The PDK used here is IHP SG13G2 with a modified .lib file: the timing, capacitance and power values were changed, while the .lef, .gds and wire RC files are unchanged. All results below are for the modified .lib, and differ from what the original PDK gives.

File: src/rtl/esram_ahb_sched.sv
// AHB-Lite master sequencer for the eSRAM: one-shot config write after reset, then
// write-priority arbitration between the SDIO write and I2S read requesters.
module esram_ahb_sched #(
  parameter int unsigned ADDWID       = 14,
  parameter logic [31:0] ESRAM_BASE   = 32'h2000_0000,
  parameter logic [31:0] CFG_ADDR     = 32'h4003_8080,
  parameter logic [31:0] CFG_DATA     = 32'h0000_0000,
  parameter int unsigned STARTUP_DLY  = 100,
  parameter int unsigned MAX_WR_BURST = 4
) (
  input  logic              mclk,
  input  logic              reset_n,
  input  logic              wr_req,
  input  logic [ADDWID-1:0] wr_addr,
  input  logic [31:0]       wr_data,
  output logic              wr_ack,
  input  logic              rd_req,
  input  logic [ADDWID-1:0] rd_addr,
  output logic [31:0]       rd_data,
  output logic              rd_valid,
  output logic              cfg_done,
  output logic              busy,
  input  logic              HREADY,
  input  logic [31:0]       HRDATA,
  output logic [31:0]       HADDR,
  output logic [31:0]       HWDATA,
  output logic [1:0]        HTRANS,
  output logic              HWRITE
);

  localparam int unsigned CNTW = $clog2(STARTUP_DLY + 1);
  localparam int unsigned STKW = $clog2(MAX_WR_BURST + 1);
  localparam logic [CNTW-1:0] DLY_LAST = CNTW'(STARTUP_DLY - 1);
  localparam logic [STKW-1:0] STK_MAX  = STKW'(MAX_WR_BURST);
  localparam logic [1:0] HT_IDLE   = 2'b00;
  localparam logic [1:0] HT_NONSEQ = 2'b10;

  typedef enum logic [2:0] {
    S_INIT, S_CFG_A, S_CFG_D, S_ARB, S_ADDR, S_DATA
  } state_t;

  state_t          state;
  logic [CNTW-1:0] dly_cnt;
  logic [STKW-1:0] streak;
  logic [31:0]     wdata_q;

  logic        elig_wr, elig_rd, grant_wr, grant_rd;
  logic [31:0] wr_haddr, rd_haddr;

  // A requester is ignored in its own ack cycle so a lingering req cannot re-issue.
  always_comb begin
    elig_wr  = wr_req & ~wr_ack;
    elig_rd  = rd_req & ~rd_valid;
    grant_wr = elig_wr & ~(elig_rd & (streak == STK_MAX));
    grant_rd = ~grant_wr & elig_rd;
    wr_haddr = {ESRAM_BASE[31:16], 16'({wr_addr, 2'b00})};
    rd_haddr = {ESRAM_BASE[31:16], 16'({rd_addr, 2'b00})};
  end

  always_ff @(posedge mclk or negedge reset_n) begin
    if (!reset_n) begin
      state    <= S_INIT;
      dly_cnt  <= '0;
      streak   <= '0;
      wdata_q  <= '0;
      HADDR    <= '0;
      HWDATA   <= '0;
      HTRANS   <= HT_IDLE;
      HWRITE   <= 1'b0;
      wr_ack   <= 1'b0;
      rd_valid <= 1'b0;
      rd_data  <= '0;
      cfg_done <= 1'b0;
      busy     <= 1'b0;
    end else begin
      wr_ack   <= 1'b0;
      rd_valid <= 1'b0;
      unique case (state)
        S_INIT: begin
          if (dly_cnt != DLY_LAST) begin
            dly_cnt <= dly_cnt + CNTW'(1);
          end else if (HREADY) begin
            HADDR  <= CFG_ADDR;
            HWRITE <= 1'b1;
            HTRANS <= HT_NONSEQ;
            state  <= S_CFG_A;
          end
        end
        S_CFG_A: begin
          if (HREADY) begin
            HTRANS <= HT_IDLE;
            HWDATA <= CFG_DATA;
            state  <= S_CFG_D;
          end
        end
        S_CFG_D: begin
          if (HREADY) begin
            cfg_done <= 1'b1;
            HWRITE   <= 1'b0;
            state    <= S_ARB;
          end
        end
        S_ARB: begin
          if (grant_wr) begin
            HADDR   <= wr_haddr;
            HWRITE  <= 1'b1;
            HTRANS  <= HT_NONSEQ;
            wdata_q <= wr_data;
            busy    <= 1'b1;
            streak  <= (streak == STK_MAX) ? STK_MAX : streak + STKW'(1);
            state   <= S_ADDR;
          end else if (grant_rd) begin
            HADDR  <= rd_haddr;
            HWRITE <= 1'b0;
            HTRANS <= HT_NONSEQ;
            busy   <= 1'b1;
            streak <= '0;
            state  <= S_ADDR;
          end else begin
            HTRANS <= HT_IDLE;
          end
        end
        S_ADDR: begin
          if (HREADY) begin
            HTRANS <= HT_IDLE;
            if (HWRITE) HWDATA <= wdata_q;
            state <= S_DATA;
          end
        end
        S_DATA: begin
          if (HREADY) begin
            if (HWRITE) begin
              wr_ack <= 1'b1;
            end else begin
              rd_data  <= HRDATA;
              rd_valid <= 1'b1;
            end
            HWRITE <= 1'b0;
            busy   <= 1'b0;
            state  <= S_ARB;
          end
        end
        default: state <= S_INIT;
      endcase
    end
  end

endmodule

File: config.mk
export PLATFORM = ihp-sg13g2
export DESIGN_NAME = esram_ahb_sched
export DESIGN_NICKNAME = d
export VERILOG_FILES = /design/src/rtl/esram_ahb_sched.sv
export SDC_FILE = /design/constraint.sdc
export NUM_CORES = 1
export LEC_CHECK = 0
export BUFFER_PORTS_ARGS = -buffer_cell sg13g2_buf_2
export CORE_UTILIZATION = 30
export DETAILED_ROUTE_END_ITERATION = 12
export GPL_ROUTABILITY_DRIVEN = 1
export LIB_FILES = /design/modified/sg13g2_stdcell_typ_1p20V_25C.lib
export SLEW_MARGIN = 25
export SYNTH_ARGS = -nofsm -noshare
export SYNTH_HDL_FRONTEND = slang
export SYNTH_SLANG_ARGS = --single-unit
File: constraint.sdc
create_clock -name mclk -period 1.95 [get_ports mclk]
set_input_delay 0.195 -clock mclk [delete_from_list [all_inputs] [get_ports mclk]]
set_output_delay 0.195 -clock mclk [all_outputs]
set_load 0.03 [all_outputs]
File: ihp-sg13g2_excerpts/config.mk
# From ihp-sg13g2/config.mk (excerpt)
# The design's config.mk overrides what is set with ?=.
export DONT_USE_CELLS += \
sg13g2_lgcp_1 \
sg13g2_sighold \
sg13g2_slgcp_1 \
sg13g2_dfrbp_2
export CORE_MARGIN ?= 17.5
export PLACE_DENSITY ?= 0.65
export MIN_ROUTING_LAYER    ?= Metal2
export MAX_ROUTING_LAYER    ?= Metal5
File: ihp-sg13g2_excerpts/tech.lef
# From ihp-sg13g2/lef/sg13g2_tech.lef (excerpt)
LAYER Metal2
  TYPE ROUTING ;
  DIRECTION VERTICAL ;
  PITCH 0.48 ;
  WIDTH 0.20 ;
END Metal2
LAYER Metal3
  TYPE ROUTING ;
  DIRECTION HORIZONTAL ;
  PITCH 0.42 ;
  WIDTH 0.20 ;
END Metal3
LAYER Metal4
  TYPE ROUTING ;
  DIRECTION VERTICAL ;
  PITCH 0.48 ;
  WIDTH 0.20 ;
END Metal4
LAYER Metal5
  TYPE ROUTING ;
  DIRECTION HORIZONTAL ;
  PITCH 0.42 ;
  WIDTH 0.20 ;
END Metal5
# From ihp-sg13g2/lef/sg13g2_stdcell.lef (excerpt)
SITE CoreSite
  CLASS CORE ;
  SIZE 0.48 BY 3.78 ;
END CoreSite
File: ihp-sg13g2_excerpts/setRC.tcl
# From ihp-sg13g2/setRC.tcl (excerpt)
# Resistance in kohm and capacitance in pF, per um of wire. Final timing uses extracted values instead.
set_layer_rc -layer Metal2 -resistance 2.53519E-03 -capacitance 1.69121E-04
set_layer_rc -layer Metal3 -resistance 1.54329E-03 -capacitance 1.82832E-04
set_layer_rc -layer Metal4 -resistance 6.31424E-04 -capacitance 1.66454E-04
set_layer_rc -layer Metal5 -resistance 6.84051E-04 -capacitance 8.57431E-05
set_wire_rc -signal -resistance 2.07259E-03 -capacitance 1.73072E-04
set_wire_rc -clock -resistance 2.48603E-03 -capacitance 1.44812E-04
File: ihp-sg13g2_excerpts/modified/cells.lib
/* Modified .lib (not the original IHP SG13G2 values) */
/* Excerpt of the modified library that the flow read. It holds, for a selection of cell families,
   the type with the most instances after synthesis of run 1. It also covers part of the worst setup
   path after synthesis of run 1. Some of that path's arcs have their delay table, with only the
   index points near the path's slews and loads. Where several tables fit an arc's edges, the
   slowest sets its delay; tables that set no delay on this path are left out. Further tables are
   examples, with their first few index points only. Other cells, attributes and tables are omitted.
   */
/* /design/modified/sg13g2_stdcell_typ_1p20V_25C.lib (modified) */
library (sg13g2_stdcell_typ_1p20V_25C) {
  delay_model : table_lookup;
  capacitive_load_unit (1,pf);
  leakage_power_unit : "1pW";
  time_unit : "1ns";
  voltage_unit : "1V";
  nom_voltage : 1.2;
  power_lut_template (POWER_7x7ds1) {
    variable_1 : input_transition_time;
    variable_2 : total_output_net_capacitance;
  }
  lu_table_template (TIMING_DELAY_7x7ds1) {
    variable_1 : input_net_transition;
    variable_2 : total_output_net_capacitance;
  }
  power_lut_template (passive_POWER_7x1ds1) {
    variable_1 : input_transition_time;
  }
  cell (sg13g2_a22oi_1) {
    area : 10.8486;
    cell_leakage_power : 104.149;
    pin (Y) {
      direction : "output";
      function : "!((A1*A2)+(B1*B2))";
      max_capacitance : 0.3;
      timing () {
        related_pin : "A1";
        timing_sense : negative_unate;
        timing_type : combinational;
        cell_rise (TIMING_DELAY_7x7ds1) {
          index_1 ("0.0186, 0.0966, 0.174");
          index_2 ("0.001, 0.0234");
          values ( \
            "0.0546161, 0.187406", \
            "0.0828483, 0.221045", \
            "0.099637, 0.249045" \
          );
        }
      }
    }
    pin (A1) {
      direction : "input";
      capacitance : 0.00384848;
    }
    pin (A2) {
      direction : "input";
      capacitance : 0.00383866;
    }
    pin (B1) {
      direction : "input";
      capacitance : 0.00376696;
    }
    pin (B2) {
      direction : "input";
      capacitance : 0.00373908;
    }
  }
  cell (sg13g2_and2_1) {
    area : 9.072;
    cell_leakage_power : 59.1723;
    pin (X) {
      direction : "output";
      function : "(A*B)";
      max_capacitance : 0.3;
    }
    pin (A) {
      direction : "input";
      capacitance : 0.00282224;
    }
    pin (B) {
      direction : "input";
      capacitance : 0.00281509;
    }
  }
  cell (sg13g2_and2_2) {
    area : 10.8864;
    pin (X) {
      direction : "output";
      function : "(A*B)";
      max_capacitance : 0.6;
      timing () {
        related_pin : "A";
        timing_sense : positive_unate;
        timing_type : combinational;
        cell_rise (TIMING_DELAY_7x7ds1) {
          index_1 ("0.0186, 0.0966");
          index_2 ("0.001, 0.0468");
          values ( \
            "0.0829015, 0.161506", \
            "0.119626, 0.199081" \
          );
        }
      }
    }
    pin (A) {
      direction : "input";
      capacitance : 0.00281789;
    }
    pin (B) {
      direction : "input";
      capacitance : 0.00283407;
    }
  }
  cell (sg13g2_buf_1) {
    area : 7.2576;
    cell_leakage_power : 71.7061;
    pin (X) {
      direction : "output";
      function : "A";
      max_capacitance : 0.3;
    }
    pin (A) {
      direction : "input";
      capacitance : 0.00237656;
    }
  }
  cell (sg13g2_buf_16) {
    area : 45.36;
    pin (X) {
      direction : "output";
      function : "A";
      max_capacitance : 4.8;
      timing () {
        related_pin : "A";
        timing_sense : positive_unate;
        timing_type : combinational;
        cell_rise (TIMING_DELAY_7x7ds1) {
          index_1 ("0.0186, 0.0966");
          index_2 ("0.001, 0.3744");
          values ( \
            "0.0917901, 0.213105", \
            "0.15352, 0.276793" \
          );
        }
      }
    }
    pin (A) {
      direction : "input";
      capacitance : 0.0179024;
    }
  }
  cell (sg13g2_buf_8) {
    area : 23.5872;
    pin (X) {
      direction : "output";
      function : "A";
      max_capacitance : 2.4;
      timing () {
        related_pin : "A";
        timing_sense : positive_unate;
        timing_type : combinational;
        cell_rise (TIMING_DELAY_7x7ds1) {
          index_1 ("0.0966, 0.174, 0.3294");
          index_2 ("0.001, 0.1872, 0.312");
          values ( \
            "0.153633, 0.27502, 0.346717", \
            "0.193973, 0.31858, 0.390123", \
            "0.252304, 0.384231, 0.455195" \
          );
        }
      }
    }
    pin (A) {
      direction : "input";
      capacitance : 0.00899407;
    }
  }
  cell (sg13g2_dfrbpq_1) {
    area : 48.9888;
    cell_leakage_power : 239.943;
    pin (Q) {
      direction : "output";
      function : "IQ";
      max_capacitance : 0.3;
      timing () {
        related_pin : "CLK";
        timing_sense : non_unate;
        timing_type : rising_edge;
        cell_rise (TIMING_DELAY_7x7ds1) {
          index_1 ("0.0186, 0.0966, 0.174");
          index_2 ("0.001, 0.0234, 0.039");
          values ( \
            "0.156312, 0.221556, 0.264872", \
            "0.193883, 0.259702, 0.303134", \
            "0.219552, 0.28525, 0.328671" \
          );
        }
      }
    }
    pin (CLK) {
      direction : "input";
      capacitance : 0.00240962;
      internal_power () {
        rise_power (passive_POWER_7x1ds1) {
          index_1 ("0.0186, 0.0966");
          values ( \
            "0.0124829, 0.0120464" \
          );
        }
      }
    }
    pin (D) {
      direction : "input";
      capacitance : 0.00123507;
    }
    pin (RESET_B) {
      direction : "input";
      capacitance : 0.00442539;
    }
    ff (IQ,IQN) {
      clear : "RESET_B'";
      clocked_on : "CLK";
      next_state : "D";
    }
  }
  cell (sg13g2_inv_1) {
    area : 5.4432;
    cell_leakage_power : 40.322;
    pin (Y) {
      direction : "output";
      function : "!(A)";
      max_capacitance : 0.3;
      timing () {
        related_pin : "A";
        timing_sense : negative_unate;
        timing_type : combinational;
        cell_rise (TIMING_DELAY_7x7ds1) {
          index_1 ("0.0186, 0.0966");
          index_2 ("0.001, 0.0234");
          values ( \
            "0.027968, 0.11546", \
            "0.0541734, 0.173235" \
          );
        }
      }
    }
    pin (A) {
      direction : "input";
      capacitance : 0.00358431;
    }
  }
  cell (sg13g2_mux2_1) {
    area : 18.144;
    cell_leakage_power : 100.999;
    pin (X) {
      direction : "output";
      function : "(!S*A0)+(S*A1)";
      max_capacitance : 0.3;
      timing () {
        related_pin : "S";
        timing_sense : negative_unate;
        timing_type : combinational;
        when : "(A0 * !A1)";
        cell_fall (TIMING_DELAY_7x7ds1) {
          index_1 ("0.0186, 0.0966, 0.174");
          index_2 ("0.001, 0.0234");
          values ( \
            "0.15524, 0.229246", \
            "0.192631, 0.266557", \
            "0.216458, 0.290251" \
          );
        }
      }
      internal_power () {
        related_pin : "S";
        rise_power (POWER_7x7ds1) {
          index_1 ("0.0186, 0.0966, 0.174");
          index_2 ("0.001, 0.0234, 0.039");
          values ( \
            "0.00953061, 0.00993024, 0.00995911", \
            "0.0094347, 0.00981407, 0.00987539", \
            "0.00940194, 0.00970697, 0.00977165" \
          );
        }
      }
    }
    pin (A0) {
      direction : "input";
      capacitance : 0.00350349;
    }
    pin (A1) {
      direction : "input";
      capacitance : 0.00363461;
    }
    pin (S) {
      direction : "input";
      capacitance : 0.00636339;
    }
  }
  cell (sg13g2_nand2_1) {
    area : 7.2576;
    cell_leakage_power : 34.9356;
    pin (Y) {
      direction : "output";
      function : "!(A*B)";
      max_capacitance : 0.3;
      internal_power () {
        related_pin : "B";
        rise_power (POWER_7x7ds1) {
          index_1 ("0.0186, 0.0966");
          index_2 ("0.001, 0.0234");
          values ( \
            "0.0020716, 0.00222829", \
            "0.00190959, 0.00208372" \
          );
        }
      }
    }
    pin (A) {
      direction : "input";
      capacitance : 0.00236646;
    }
    pin (B) {
      direction : "input";
      capacitance : 0.00244206;
    }
  }
  cell (sg13g2_nand2_2) {
    area : 10.8864;
    pin (Y) {
      direction : "output";
      function : "!(A*B)";
      max_capacitance : 0.6;
      timing () {
        related_pin : "B";
        timing_sense : negative_unate;
        timing_type : combinational;
        cell_fall (TIMING_DELAY_7x7ds1) {
          index_1 ("0.0186, 0.0966, 0.174, 0.3294");
          index_2 ("0.001, 0.0468");
          values ( \
            "0.0382354, 0.151831", \
            "0.0653853, 0.193974", \
            "0.080628, 0.229941", \
            "0.099679, 0.288991" \
          );
        }
      }
    }
    pin (A) {
      direction : "input";
      capacitance : 0.00458513;
    }
    pin (B) {
      direction : "input";
      capacitance : 0.00468477;
    }
  }
  cell (sg13g2_nor2_1) {
    area : 7.2576;
    cell_leakage_power : 48.0956;
    pin (Y) {
      direction : "output";
      function : "!(A+B)";
      max_capacitance : 0.3;
    }
    pin (A) {
      direction : "input";
      capacitance : 0.00301027;
    }
    pin (B) {
      direction : "input";
      capacitance : 0.00288987;
    }
  }
  cell (sg13g2_nor2_2) {
    area : 10.8864;
    pin (Y) {
      direction : "output";
      function : "!(A+B)";
      max_capacitance : 0.3;
      timing () {
        related_pin : "B";
        timing_sense : negative_unate;
        timing_type : combinational;
        cell_rise (TIMING_DELAY_7x7ds1) {
          index_1 ("0.0186, 0.0966, 0.174");
          index_2 ("0.001, 0.0234, 0.039");
          values ( \
            "0.0574627, 0.183737, 0.268204", \
            "0.0954321, 0.246498, 0.332861", \
            "0.11497, 0.298984, 0.392986" \
          );
        }
      }
    }
    pin (A) {
      direction : "input";
      capacitance : 0.00574529;
    }
    pin (B) {
      direction : "input";
      capacitance : 0.00554828;
    }
  }
  cell (sg13g2_o21ai_1) {
    area : 9.072;
    cell_leakage_power : 51.9224;
    pin (Y) {
      direction : "output";
      function : "!((A1+A2)*B1)";
      max_capacitance : 0.3;
      timing () {
        related_pin : "A1";
        timing_sense : negative_unate;
        timing_type : combinational;
        cell_rise (TIMING_DELAY_7x7ds1) {
          index_1 ("0.0186, 0.0966");
          index_2 ("0.001, 0.0234");
          values ( \
            "0.0701836, 0.234808", \
            "0.100116, 0.268834" \
          );
        }
      }
    }
    pin (A1) {
      direction : "input";
      capacitance : 0.0032704;
    }
    pin (A2) {
      direction : "input";
      capacitance : 0.00324038;
    }
    pin (B1) {
      direction : "input";
      capacitance : 0.00311334;
    }
  }
  cell (sg13g2_or2_1) {
    area : 9.072;
    cell_leakage_power : 74.6817;
    pin (X) {
      direction : "output";
      function : "(A+B)";
      max_capacitance : 0.3;
      timing () {
        related_pin : "A";
        timing_sense : positive_unate;
        timing_type : combinational;
        cell_rise (TIMING_DELAY_7x7ds1) {
          index_1 ("0.0186, 0.0966, 0.174");
          index_2 ("0.001, 0.0234, 0.039");
          values ( \
            "0.0749677, 0.162714, 0.220479", \
            "0.124395, 0.212837, 0.270674", \
            "0.156271, 0.245869, 0.303651" \
          );
        }
      }
    }
    pin (A) {
      direction : "input";
      capacitance : 0.00209844;
    }
    pin (B) {
      direction : "input";
      capacitance : 0.00195255;
    }
  }
  cell (sg13g2_tielo) {
    area : 7.2576;
    cell_leakage_power : 28.924;
    pin (L_LO) {
      direction : "output";
      function : "0";
    }
  }
  cell (sg13g2_xnor2_1) {
    area : 14.5152;
    cell_leakage_power : 116.86;
    pin (Y) {
      direction : "output";
      function : "!(A^B)";
      max_capacitance : 0.3;
      timing () {
        related_pin : "A";
        timing_sense : non_unate;
        timing_type : combinational;
        cell_rise (TIMING_DELAY_7x7ds1) {
          index_1 ("0.0186, 0.0966");
          index_2 ("0.001, 0.0234");
          values ( \
            "0.0620116, 0.212513", \
            "0.0934091, 0.249185" \
          );
        }
      }
    }
    pin (A) {
      direction : "input";
      capacitance : 0.00657749;
    }
    pin (B) {
      direction : "input";
      capacitance : 0.00595332;
    }
  }
}
(results with the modified .lib)
==> Word level (Yosys, flattened, before mapping) <==
Cells that the tools add are included.
{ "classes": {"n_addsub": 2, "eq_ne": 16, "n_mux": 41, "bitwise": 10, "reduce_logical": 20} }
{ "ops": {"columns": ["operator", "n"], "rows": [
  ["32-bit two-way mux", 7],
  ["32-bit one-hot mux with 2 select lines", 2],
  ["3-bit two-way mux", 10],
  ["3-bit one-hot mux with 5 select lines", 1],
  ["1-bit two-way mux", 13],
  ["2-bit inequality test (second input constant)", 6],
  ["4-bit AND reduction", 3],
  ["2-bit two-way mux", 5],
  ["3-bit equality test (second input constant)", 3],
  ["2-bit AND reduction", 4],
  ["2-bit nonzero test", 4],
  ["7-bit by 1-bit adder with 7-bit output (second input constant)", 1],
  ["7-bit inequality test (second input constant)", 1],
  ["3-bit by 2-bit equality test with 1-bit output (second input constant)", 2],
  ["2-bit one-hot mux with 3 select lines", 1],
  ["3-bit AND reduction", 2],
  ["6-bit AND reduction", 1],
  ["3-bit nonzero test", 2],
  ["1-bit bitwise AND", 5],
  ["1-bit NOT", 5],
  ["5-bit AND reduction", 1],
  ["2-bit by 1-bit inequality test with 1-bit output (second input constant)", 2],
  ["2-bit OR reduction", 2],
  ["3-bit by 1-bit adder with 3-bit output (second input constant)", 1],
  ["other kinds (5)", 5]
]} }
{ "word_totals": {"reg_bits": 148, "inputBits": 97, "out_inout_bits": 103, "elab_cells": 102} }

==> Logic depth before layout (Yosys ltp) <==
Gate-level depths: netlist of run 1.
{ "logic_depth": {"ltp_word": 10, "depth_mapped": 8, "mapped_depth_nobuf": 5} }

==> Worst setup path after synthesis of run 1 <==
No wires, ideal clock.
{ "synth_path": {"kind": "reg-to-reg", "start": "register state[0]", "end": "register rd_data[0]", "setup_time_ps": 124, "arrival_time_ps": 1447, "required_ps": 1826, "path_slack_ps": 379, "stages_incl_launch_ff": 9, "n_path_buf": 3, "synth_period_minus_slack_ps": 1571, "cell_sequence": "dfrbpq_1 > buf_16 > and2_2 > nor2b_2 > nand2_2 > nor2_2 > buf_8 > buf_16 > mux2_1"} }
{ "synth_between": {"elab_chain_cells": 2} }
{ "synth_rtl": {"columns": ["element", "line", "source"], "rows": [
  ["start: declaration", "42", "state_t state;"],
  ["start signal: assignment", "62", "state <= S_INIT;"],
  ["start signal: assignment", "86", "state <= S_CFG_A;"],
  ["start signal: assignment", "93", "state <= S_CFG_D;"],
  ["3-bit equality test", "78", "unique case (state)"],
  ["3-bit AND reduction (no line)", null, null],
  ["end signal: assignment", "72", "rd_data <= '0;"],
  ["end signal: assignment", "135", "rd_data <= HRDATA;"],
  ["end: declaration", "19", "output logic [31:0] rd_data,"]
]} }
Every way passes these cells.
A chain may end at the register's enable or synchronous reset.

==> Worst setup path in the final report of run 1 <==
{ "layout_path": {"start": "input HREADY", "end": "register rd_data[2]"} }
{ "layout_between": {"elab_chain_cells": 1} }
{ "layout_rtl": {"columns": ["element", "line", "source"], "rows": [
  ["start: declaration", "23", "input logic HREADY,"],
  ["3-bit AND reduction (no line)", null, null]
]} }
Every way passes these cells.

==> Use of the excerpt's cells after synthesis of run 1 <==
{ "synth_cell_usage": {"columns": ["cell", "n", "area_um2"], "rows": [
  ["dfrbpq_1", 131, 6417.5],
  ["nand2_1", 75, 544.3],
  ["mux2_1", 66, 1197.5],
  ["o21ai_1", 54, 489.9],
  ["buf_1", 21, 152.4],
  ["a22oi_1", 18, 195.3],
  ["nand2_2", 9, 98.0],
  ["buf_8", 7, 165.1],
  ["nor2_1", 7, 50.8],
  ["inv_1", 7, 38.1],
  ["buf_16", 4, 181.4],
  ["and2_1", 4, 36.3],
  ["xnor2_1", 3, 43.5],
  ["nor2_2", 3, 32.7],
  ["or2_1", 2, 18.1],
  ["and2_2", 1, 10.9],
  ["tielo", 1, 7.3],
  ["other types (16)", 67, 684.0],
  ["total", 480, 10363.2]
]} }

==> Worst setup path after synthesis of run 1, arc by arc <==
No wires, ideal clock.
{ "synth_path_start": {"kind": "reg-to-reg", "launch_clock_arrival_ns": 0.0000} }
{ "synth_arcs": {"columns": ["cell", "arc", "edge_in_out", "in_slew_ns", "fanout", "load_pF", "arc_delay_ns"], "rows": [
  ["dfrbpq_1", "CLK to Q", "rise to rise", 0.0000, 1, 0.0182, 0.1974],
  ["buf_16", "A to X", "rise to rise", 0.0832, 10, 0.0319, 0.1531],
  ["and2_2", "A to X", "rise to rise", 0.0408, 3, 0.0086, 0.1064],
  ["nor2b_2", "B_N to Y", "rise to rise", 0.0375, 3, 0.0111, 0.2176],
  ["nand2_2", "B to Y", "rise to fall", 0.1289, 2, 0.0077, 0.0919],
  ["nor2_2", "B to Y", "fall to rise", 0.0537, 1, 0.0091, 0.1245],
  ["buf_8", "A to X", "rise to rise", 0.1254, 6, 0.0739, 0.2166],
  ["buf_16", "A to X", "rise to rise", 0.0874, 10, 0.0642, 0.1671],
  ["mux2_1", "S to X", "rise to fall", 0.0536, 1, 0.0012, 0.1728]
]} }
{ "synth_path_end": {"arrival_time_ns": 1.4475, "required_ns": 1.8264, "path_slack_ns": 0.3789} }

(results with the modified .lib)
==> out/metrics.yaml, run 1 <==
status: "complete, but fails checks"
violations: "fanout limit"
wl_metal3_mm: 10.01
drc: 0
setup.worst_path.start: "HREADY"
worst_setup_path_end_kind: "flip-flop"
yosysTopAreaCell: "dfrbpq_1"
num_antenna_cells: 0
drive_gt1_share_pct: 32.01
grt_max_degree: 17
grt_pass1_wl_mm: 35.98
cts-root-buf: "buf_8"
fin_crit_sh_pct: 92.93
total_power_uw: 14620
leakage_uw: 0.6601
taps: 0
final_cell_mix: "buf_2 (199), dfrbpq_1 (131), dlygate4sd3_1 (95)"
grt_pass1_vias: 5065
clk_pin_slew_ns: 0.04
layout_commonest_cell: "buf_2"
nFillCells: 1919
clock_power_share_pct: 35.6
drt-metal2-wl_mm: 13.50
crit_type: "in2reg"
fp.dieArea_sq_um: 48780
worstMarginPinSlew_ns: 0.3726
slew_violations: 0
clkLatencyLatePin_ns: 0.67
crit_arrival_ns: 2.36
vias: 4653
io_pins: 200
drv_fanout: 1
period_minus_slack_ns: 1.812
overflow: 0
yosys_warnings: 1
cp_max_fo: 8
combPwrFrac_pct: 21.8
dp_hpwl_mm: 17.16
yosysSeqAreaShare_pct: 61.93
synth-main-ff-cell: "dfrbpq_1"
r2r_start: "streak[2]"
fp.dieW_um: 220.9
nets: 952
place.gp.congestion: 0.5481
clock.fmax_ghz: 0.5518
cts_buffer_depth: 3
utilization_pct: 45.36
holdCritPathClass: "in2async"
core_sq_um: 33620
rows: 48
swShare_pct: 19.57
fp.dieH_um: 220.9
portBuffers: 184
yosysTopAreaCellShare_pct: 61.93
p_per_area_nw_per_um2: 958.5
cts_tree: "done"
grt_util_all_layers_pct: 6.549
relSlewSlack_pct: 85.14
drv_cap: 0
detail-route-antenna-nets: 0
start_kind: "input port"
setup_viol: 0
numCtsBuffers: 49
rsz0062_at_grt: "yes"
drt_iter0_drc: 222
p_seq_share_pct: 42.6
syn2layout_area_growth_pct: 47.15
synth_area_sq_um: 10360
switchingPower_uw: 2860
yosys.cell_types.count: 33
finalClockSkew_ns: 0.01148
postSynthCellCount: 480
ys_ff_latch: 131
via_per_inst: 5.436
fin_cells: 856
drt-total-wl_mm: 23.84
postLayoutCellArea_sq_um: 15250
avgSynthCellArea_sq_um: 21.59
critPathRequiredTime_ns: 2.50
routedWlPerCell_um: 27.85
place_inst: 706
drtPass1Iterations: 4
ys_top_cells_by_area: "dfrbpq_1 (62%), mux2_1 (12%), nand2_1 (5.3%)"
start_util_pct: 30.83
finalHoldViolations: 0
htree_num_levels: 5
dpl_cell_area_sq_um: 12150
vdd_drop_max_uv: 10540
clock_sinks: 131
p_int_uw: 11760
antenna_found_initial: 0
wl_metal4_um: 321
-- metrics by stage --
step | TNS, ns | hold WS (ns) | setup WS (ns)
after floorplan | 0 | 0.2700 | 0.3789
after global placement | -0.2133 | 0.2767 | -0.04444
after detailed placement | -0.2107 | 0.2797 | -0.04411
after CTS | 0 | 0.1423 | 0.1328
after global routing | -0.05863 | 0.1596 | -0.01276
final | 0 | 0.1316 | 0.1379
-- Yosys cell counts (5+ instances only) --
master and count:
a21oi_1 14, a22oi_1 18, buf_1 21, buf_2 14, buf_8 7, dfrbpq_1 131
inv_1 7, mux2_1 66, nand2_1 75, nand2_2 9, nand2b_1 10, nor2_1 7
nor2b_1 5, o21ai_1 54
-- kinds of logic after synthesis --
family,Yosys count,share of synthesized area (%)
multiplexers,66,11.56
flip-flops,131,61.93
AND/OR/NAND/NOR,133,10.86
AO/OA/AOI/OAI,90,8.345
buffers and inverters,55,6.688
XOR/XNOR,4,0.5603
other,1,0.07003
-- timing repair --
action	4_1_cts	5_1_grt
pin swaps	1	0
endpoints found under the setup margin	8	15
hold buffers	95	0
setup buffers	3	0
gates resized for setup	0	1
hold endpoints to repair	88	0
-- flip-flops by register name, indices dropped and copies added (netlist names), 3 cells and up --
| name | cells |
|---|---|
| state | 3 |
| dly_cnt | 7 |
| wdata_q | 32 |
| rd_data | 32 |
| streak | 3 |
| HWDATA | 32 |
| HADDR | 16 |
-- critical path, cell delays in order --
cell and delay [ns]:
dlygate4sd3_1 0.58, buf_2 0.21, and2_2 0.15, nor2b_2 0.25
nand2_2 0.10, nor2_2 0.14, buf_8 0.21, buf_2 0.28
mux2_1 0.23
-- layer usage --
layer   vias up  global-route usage, %  part of all wire [%]
Metal1     2471                      -                     -
Metal2     2121                  16.93                    57
Metal3       61                  9.946                    42
Metal4        0                0.03609                   1.3
Metal5        -                      0                     0
-- cell type report --
| cell class | instances | area [sq um] | share of cell area (%) |
|---|---|---|---|
| Sequential cell | 131 | 6418 | 42.08 |
| Timing Repair Buffer | 358 | 3914 | 25.66 |
| Multi-Input combinational cell | 293 | 3246 | 21.29 |
| Clock buffer | 52 | 1526 | 10.01 |
| Tie cell | 15 | 108.9 | 0.7139 |
| Inverter | 7 | 38.10 | 0.2499 |
-- power by group through the flow --
stage          clock (uW)  sequential, uW  combinational, uW
2_1_floorplan           0            6740               1370
3_3_place_gp            0            6270               2960
3_5_place_dp            0            6280               3000
4_1_cts              5260            6230               3200
5_1_grt              5400            6320               3400
6_report             5200            6230               3190
-- path summary, 6_finish.rpt --
check                         endpoint  slack (ns)  depth (start not counted)
max                         rd_data[2]        0.14                          9
min                        rd_data[29]        0.13                          2
min in group mclk            HWDATA[5]        0.29                          2
min reg2reg                  HWDATA[5]        0.29                          2
max reg2reg                 wdata_q[0]        0.18                          6
max in group asynchronous    HWDATA[7]        1.29                          3
Power figures use the tool's default switching activity.
==> run 2: changes to the inputs <==
--- a/config.mk
+++ b/config.mk
@@ -7,9 +7,11 @@
 export LEC_CHECK = 0
 export BUFFER_PORTS_ARGS = -buffer_cell sg13g2_buf_2
 export CORE_UTILIZATION = 30
+export CTS_CLUSTER_DIAMETER = 60
 export DETAILED_ROUTE_END_ITERATION = 12
 export GPL_ROUTABILITY_DRIVEN = 1
 export LIB_FILES = /design/modified/sg13g2_stdcell_typ_1p20V_25C.lib
+export PLACE_DENSITY_LB_ADDON = 0.25
 export SLEW_MARGIN = 25
 export SYNTH_ARGS = -nofsm -noshare
 export SYNTH_HDL_FRONTEND = slang
(results with the modified .lib)
==> run 2 against run 1 <==
Net effect: the run still ends with fanout limit unresolved; combinational power is essentially flat; die area did not move; global-route usage is 0.23 points higher; clock power about the same; final cell count fell by 0.58%; hold slack improved by 0.16 ns; sequential share of layout area decreased by 0.050 points; sequential power hardly changed; utilization grew 0.054 points; worst setup slack worse by 0.015 ns; maximum frequency decreased by 0.84%; wire length increased by 3.5%; largest power group unchanged; highest routed layer unchanged.
==> out/metrics.yaml, run 2 (same netlist as run 1, synthesis figures left out) <==
status: "complete, but fails checks"
violations: "fanout limit"
fin_tns_setup_ns: 0  # unchanged
layout_commonest_cell: "buf_2"
fp.dieArea_sq_um: 48780  # unchanged
drive_gt1_share_pct: 32.20  # +0.19 points
crit_type: "in2reg"
path_delay_family: "buffers and inverters"
slew_violations: 0  # unchanged
overflow: 0  # unchanged
grt_pass1_wl_mm: 37.12  # +3.2%
detail-route-antenna-nets: 0  # unchanged
relSlewSlack_pct: 81.62  # -3.5 points
crit_chain: "dlygate4sd3_1, buf_2, and2_2, nor2b_2, nand2_2, nor2_2, buf_8, buf_2, mux2_1"
clock.fmax_ghz: 0.5472  # -0.84%
setup_viol: 0  # unchanged
core_sq_um: 33620  # unchanged
rsz0062_at_grt: "no"
post-place-ws_ns: 0.07823  # +0.1223 ns
metal3_usage_pct: 9.960  # +0.014 points
htree_num_levels: 5  # unchanged
nFillCells: 1938  # +0.99%
cts_buffer_depth: 3  # unchanged
cp_max_fo: 8  # unchanged
hold_path.startpoint: "HWDATA[31]"
cts-root-buf: "buf_8"
fin_crit_sh_pct: 93.71  # +0.78 points
multi_input_comb_area_sq_um: 3246  # unchanged
regArea_sq_um: 6418  # unchanged
worstMarginPinSlew_ns: 0.4609  # +0.08829 ns
period_minus_slack_ns: 1.827  # +0.01529 ns
clkLatencyLatePin_ns: 0.69  # +0.02 ns
grt_max_degree: 17  # unchanged
postLayoutCellArea_sq_um: 15270  # +0.12%
holdCritPathClass: "reg2reg"
via_per_inst: 5.494  # +1.1%
r2r_cells: 6  # unchanged
crit_arrival_ns: 2.38  # +0.02 ns
postCtsSetupBuffers: 0  # -3
start_util_pct: 30.83  # unchanged
syn2layout_area_growth_pct: 47.32
grt_util_all_layers_pct: 6.779  # +0.23 points
max_stage_delay_ns: 0.59  # about the same
cts_tree: "done"
final_cell_mix: "buf_2 (199), dfrbpq_1 (131), dlygate4sd3_1 (96)"
place.gp.congestion: 0.5454  # -0.49%
cpMaxStageDelayCell: "dlygate4sd3_1"
utilization_pct: 45.42  # +0.054 points
antenna_found_initial: 0  # unchanged
drt_iter0_drc: 223  # +0.45%
critPathRequiredTime_ns: 2.51  # about the same
drt-total-wl_mm: 24.68  # +3.5%
fp.dieW_um: 220.9  # unchanged
r2r_start: "streak[2]"
ctsResizeCount: 0  # unchanged
min_to: "HWDATA[31]"
reg_top3: "HWDATA: 32 flops, rd_data: 32 flops, wdata_q: 32 flops"
clk_pin_slew_ns: 0.04  # about the same
numCtsBuffers: 49  # unchanged
drv_cap: 0  # unchanged
critPathBufInv: 4  # unchanged
p_per_area_nw_per_um2: 959.9  # +0.15%
portBuffers: 184  # unchanged
rows: 48  # unchanged
clock_sinks: 131  # unchanged
nets: 947  # -0.53%
drc: 0  # unchanged
worst_r2r_endpoint: "wdata_q[25]"
layout_setup_ws_ns: 0.1226  # -0.01529 ns
place_inst: 703  # -0.42%
dp_hpwl_mm: 18.34  # +6.9%
fp.dieH_um: 220.9  # unchanged
metal4_usage_pct: 0.1173  # +0.081 points
path_common_cell: "buf_2"
drv_fanout: 1  # unchanged
drtPass1Iterations: 4  # unchanged
num_antenna_cells: 0  # unchanged
fin_cells: 851  # -0.58%
busiest_layer: "Metal2"
grt_pass1_vias: 5135  # +1.4%
worst_setup_path_end_kind: "flip-flop"
rrSetupSlack_ns: 0.16  # -0.02 ns
finalClockSkew_ns: 0.02194  # +0.01046 ns
holdPathStages: 2
use_metal2_pct: 17.87  # +0.94 points
io_pins: 200  # unchanged
leakage_uw: 0.6606  # about the same
finalHoldViolations: 0  # unchanged
vias: 4675  # +0.47%
start_kind: "input port"
vdd_drop_max_uv: 9282  # -12%
routedWlPerCell_um: 29.00  # +4.2%
taps: 0  # unchanged
dpl_cell_area_sq_um: 12170  # +0.22%
[run 2: layout make-up]
cell class / count / share of cell area [%]
sequential: 131 / 42.03
timing repair buffer: 353 / 25.75
multi-input combinational: 293 / 21.26
clock buffer: 52 / 9.994
tie: 15 / 0.7130
inverter: 7 / 0.2496
[run 2: power breakdown]
group	internal (uW)	total, uW	switching (uW)
clock	4260	5220	963
sequential	5790	6240	454
combinational	1720	3200	1480
total	11800	14700	2890
[run 2: per-layer routing]
layer | wire, um | vias to the layer above
Metal1 | - | 2461
Metal2 | 14500 | 2162
Metal4 | 283 | 0
Metal5 | 0 | -
Metal3 | 9899 | 52
[run 2: worst max-delay path by stage]
| stage | from | endpoint | slack, ns | cells after the start |
|---|---|---|---|---|
| floorplan | state[0] | rd_data[0] | 0.38 | 8 |
| global placement | HREADY | rd_data[30] | 0.14 | 8 |
| detailed placement | HREADY | rd_data[14] | 0.08 | 8 |
| CTS | state[0] | HWDATA[15] | 0.11 | 8 |
| global route | HREADY | rd_data[14] | 0.01 | 9 |
| finish | HREADY | rd_data[30] | 0.12 | 9 |
[run 2: worst min-delay path, stage by stage, from the launching register on]
cell and delay [ns]:
dfrbpq_1 0.18, nand2_1 0.04, o21ai_1 0.04
[run 2: through the flow]
step | power (uW) | hold slack, ns
6_report | 14660 | 0.2909
5_1_grt | 15190 | 0.2895
3_3_place_gp | 9243 | 0.2784
2_1_floorplan | 8108 | 0.2700
3_5_place_dp | 9312 | 0.2809
4_1_cts | 14730 | 0.2933
[run 2: what timing repair did]
| item | in CTS | in global routing |
|---|---|---|
| hold endpoints to repair | 87 | 0 |
| hold buffers | 96 | 0 |
| setup endpoints to repair | 0 | 0 |
==> run 3: changes to the inputs <==
--- a/config.mk
+++ b/config.mk
@@ -5,6 +5,7 @@
 export SDC_FILE = /design/constraint.sdc
 export NUM_CORES = 1
 export LEC_CHECK = 0
+export ABC_AREA = 1
 export BUFFER_PORTS_ARGS = -buffer_cell sg13g2_buf_2
 export CORE_UTILIZATION = 30
 export CTS_CLUSTER_DIAMETER = 60
(results with the modified .lib)
==> run 3 against run 2 <==
Net effect: the run still ends with fanout limit unresolved; global-route usage is 0.16 points lower; synthesized area up 2.9%; maximum frequency is 8.0% higher; synthesized cell count up 10%; non-clock buffer count is 1 lower; first-iteration DRC count is 4.0% lower; largest power group is now the clock network; highest routed layer unchanged.
==> out/metrics.yaml, run 3 <==
drive_gt1_share_pct: 30.02  # -2.2 points
numCtsBuffers: 49  # unchanged
nFillCells: 2003  # +3.4%
synth-main-ff-cell: "dfrbpq_1"
wl_metal3_mm: 11.65  # +18%
worstMarginPinSlew_ns: 0.3554  # -0.1055 ns
fp.dieArea_sq_um: 49970  # +2.4%
overflow: 0  # unchanged
layout_commonest_cell: "buf_2"
drtPass1Iterations: 5  # +1
swShare_pct: 11.25  # -8.5 points
rows: 49  # +2.1%
antenna_found_initial: 0  # unchanged
metal3_usage_pct: 11.30  # +1.3 points
period_minus_slack_ns: 1.692  # -0.1356 ns
num_antenna_cells: 0  # unchanged
synth.most_common_cell: "dfrbpq_1"
cts_tree: "done"
setup_viol: 0  # unchanged
finalClockSkew_ns: 0.009056  # -0.01289 ns
nets: 1002  # +5.8%
cts-root-buf: "buf_8"
io_pins: 200  # unchanged
use_metal2_pct: 15.45  # -2.4 points
wl_metal4_um: 468  # +65%
syn2layout_area_growth_pct: 45.64
fin_crit_sh_pct: 86.76  # -7.0 points
drc: 0  # unchanged
dp_hpwl_mm: 18.40  # +0.32%
worst_setup_path_end_kind: "flip-flop"
reg_top3: "HWDATA: 32 flops, rd_data: 32 flops, wdata_q: 32 flops"
status: "complete, but fails checks"
cp_max_fo: 8  # unchanged
p_int_uw: 8493  # -28%
drt-metal2-wl_mm: 12.54  # -14%
place.gp.congestion: 0.5859  # +7.4%
clock.fmax_ghz: 0.5911  # +8.0%
crit_arrival_ns: 2.23  # -0.15 ns
yosys.cell_types.count: 25  # -24%
grt_max_degree: 17  # unchanged
ys_top_cells_by_area: "dfrbpq_1 (60%), mux2_1 (11%), nand3_1 (5.6%)"
total_power_uw: 9570  # -35%
busiest_layer: "Metal2"
taps: 0  # unchanged
leakage_uw: 0.6890  # +4.3%
core_sq_um: 34850  # +3.7%
switchingPower_uw: 1076  # -63%
relSlewSlack_pct: 85.83  # +4.2 points
drv_fanout: 1  # unchanged
start_util_pct: 30.60  # -0.23 points
worst_r2r_endpoint: "HADDR[13]"
grt_pass1_wl_mm: 38.12  # +2.7%
detail-route-antenna-nets: 0  # unchanged
crit_type: "reg2reg"
vias: 4847  # +3.7%
violations: "fanout limit"
vdd_drop_max_uv: 6113  # -34%
synth_area_sq_um: 10670  # +2.9%
drv_cap: 0  # unchanged
clk_pin_slew_ns: 0.04  # about the same
avgSynthCellArea_sq_um: 20.12  # -6.8%
drt-total-wl_mm: 24.65  # -0.12%
combPwrFrac_pct: 4.1  # -18 points
start_kind: "flip-flop"
clock_sinks: 131  # unchanged
r2r_cells: 6  # unchanged
p_per_area_nw_per_um2: 616.1  # -36%
drt_iter0_drc: 214  # -4.0%
p_seq_share_pct: 41.3  # -1.3 points
grt_util_all_layers_pct: 6.623  # -0.16 points
r2r_start: "state[1]"
clkLatencyLatePin_ns: 0.67  # -0.02 ns
fin_tns_setup_ns: 0  # unchanged
via_per_inst: 5.350  # -2.6%
fp.dieH_um: 223.5  # +1.2%
grt_pass1_vias: 5422  # +5.6%
rsz0062_at_grt: "no"
synth_commonest_cells: "dfrbpq_1 (131), nand3_1 (66), mux2_1 (64), inv_1 (56), o21ai_1 (55)"
yosysTopAreaCellShare_pct: 60.17  # -1.8 points
holdCritPathClass: "in2async"
portBuffers: 184  # unchanged
clock_power_share_pct: 54.6  # +19 points
ys_ff_latch: 131  # unchanged
final_cell_mix: "buf_2 (194), dfrbpq_1 (131), dlygate4sd3_1 (94)"
cts_buffer_depth: 3  # unchanged
yosysTopAreaCell: "dfrbpq_1"
htree_num_levels: 5  # unchanged
yosys_warnings: 1  # unchanged
finalHoldViolations: 0  # unchanged
postSynthCellCount: 530  # +10%
metal4_usage_pct: 0.1566  # +0.039 points
fp.dieW_um: 223.5  # +1.2%
rrSetupSlack_ns: 0.26  # +0.10 ns
yosysSeqAreaShare_pct: 60.17  # -1.8 points
critPathRequiredTime_ns: 2.49  # -0.02 ns
slew_violations: 0  # unchanged
routedWlPerCell_um: 27.21  # -6.2%
## run 3: worst max path at each step
stage	from	slack, ns	cells past startpoint	to
4_1_cts	state[2]	0.06	6	HADDR[15]
2_1_floorplan	wr_ack	0.63	9	wdata_q[0]
3_3_place_gp	rd_req	0.05	8	HADDR[2]
6_report	state[1]	0.26	6	HADDR[13]
5_1_grt	state[1]	0.07	6	HADDR[11]
3_5_place_dp	rd_req	0.01	8	HADDR[2]
## run 3: kinds of logic (layout without fill, tap and decap cells)
kind of cell / count (synthesis) / count (layout) / synth area share (%)
and+or+nand+nor: 161 / 161 / 13.73
DFF: 131 / 131 / 60.17
xor gates and xnor gates: 5 / 5 / 0.6805
other: 1 / 15 / 0.06805
buffers and inverters: 106 / 468 / 9.119
AOI/OAI and AO/OA: 62 / 62 / 5.342
muxes: 64 / 64 / 10.89
## run 3: stage by stage
step           hold slack [ns]  setup slack, ns  cell area, sq um  cells  util (%)
3_5_place_dp            0.2886          0.01375             12440    757     35.69
3_3_place_gp            0.2852          0.04605             12440    757     35.69
5_1_grt                 0.1102          0.06522             15530    906     44.57
4_1_cts                0.09926          0.05913             15500    903     44.48
6_report                0.1068           0.2582             15530    906     44.57
2_1_floorplan           0.2808           0.6254             10770    544         -
## run 3: repair_timing
action / CTS / global route
setup endpoints to repair: 0 / 15
endpoints found under the hold margin: 85 / 0
gates resized for setup: 0 / 1
hold buffers: 94 / 0
setup buffers: 0 / 3
## run 3: critical path: stages, from the launching register on
cell	delay [ns]
dfrbpq_1	0.29
nand3_1	0.24
inv_2	0.14
buf_1	0.26
buf_1	0.33
nand3_1	0.19
o21ai_1	0.11
## run 3: metal layers
layer	vias up	share of wire, %
Metal1	2595	-
Metal2	2183	51
Metal3	69	47
Metal4	0	1.9
Metal5	-	0
## run 3: cell type report
| class | count | area [sq um] | share of cell area, % |
|---|---|---|---|
| Clock buffer | 52 | 1526 | 9.824 |
| Sequential cell | 131 | 6418 | 41.32 |
| Inverter | 64 | 388.3 | 2.500 |
| Timing Repair Buffer | 352 | 3821 | 24.60 |
| Tie cell | 15 | 108.9 | 0.7009 |
| Multi-Input combinational cell | 292 | 3271 | 21.06 |
## run 3: power by group through the flow
| stage | registers [uW] | logic, uW | clock network, uW |
|---|---|---|---|
| floorplan | 4010 | 53.1 | 0 |
| global placement | 4000 | 201 | 0 |
| detailed placement | 4000 | 203 | 0 |
| CTS | 3950 | 392 | 5280 |
| global route | 3950 | 417 | 5430 |
| finish | 3950 | 395 | 5220 |
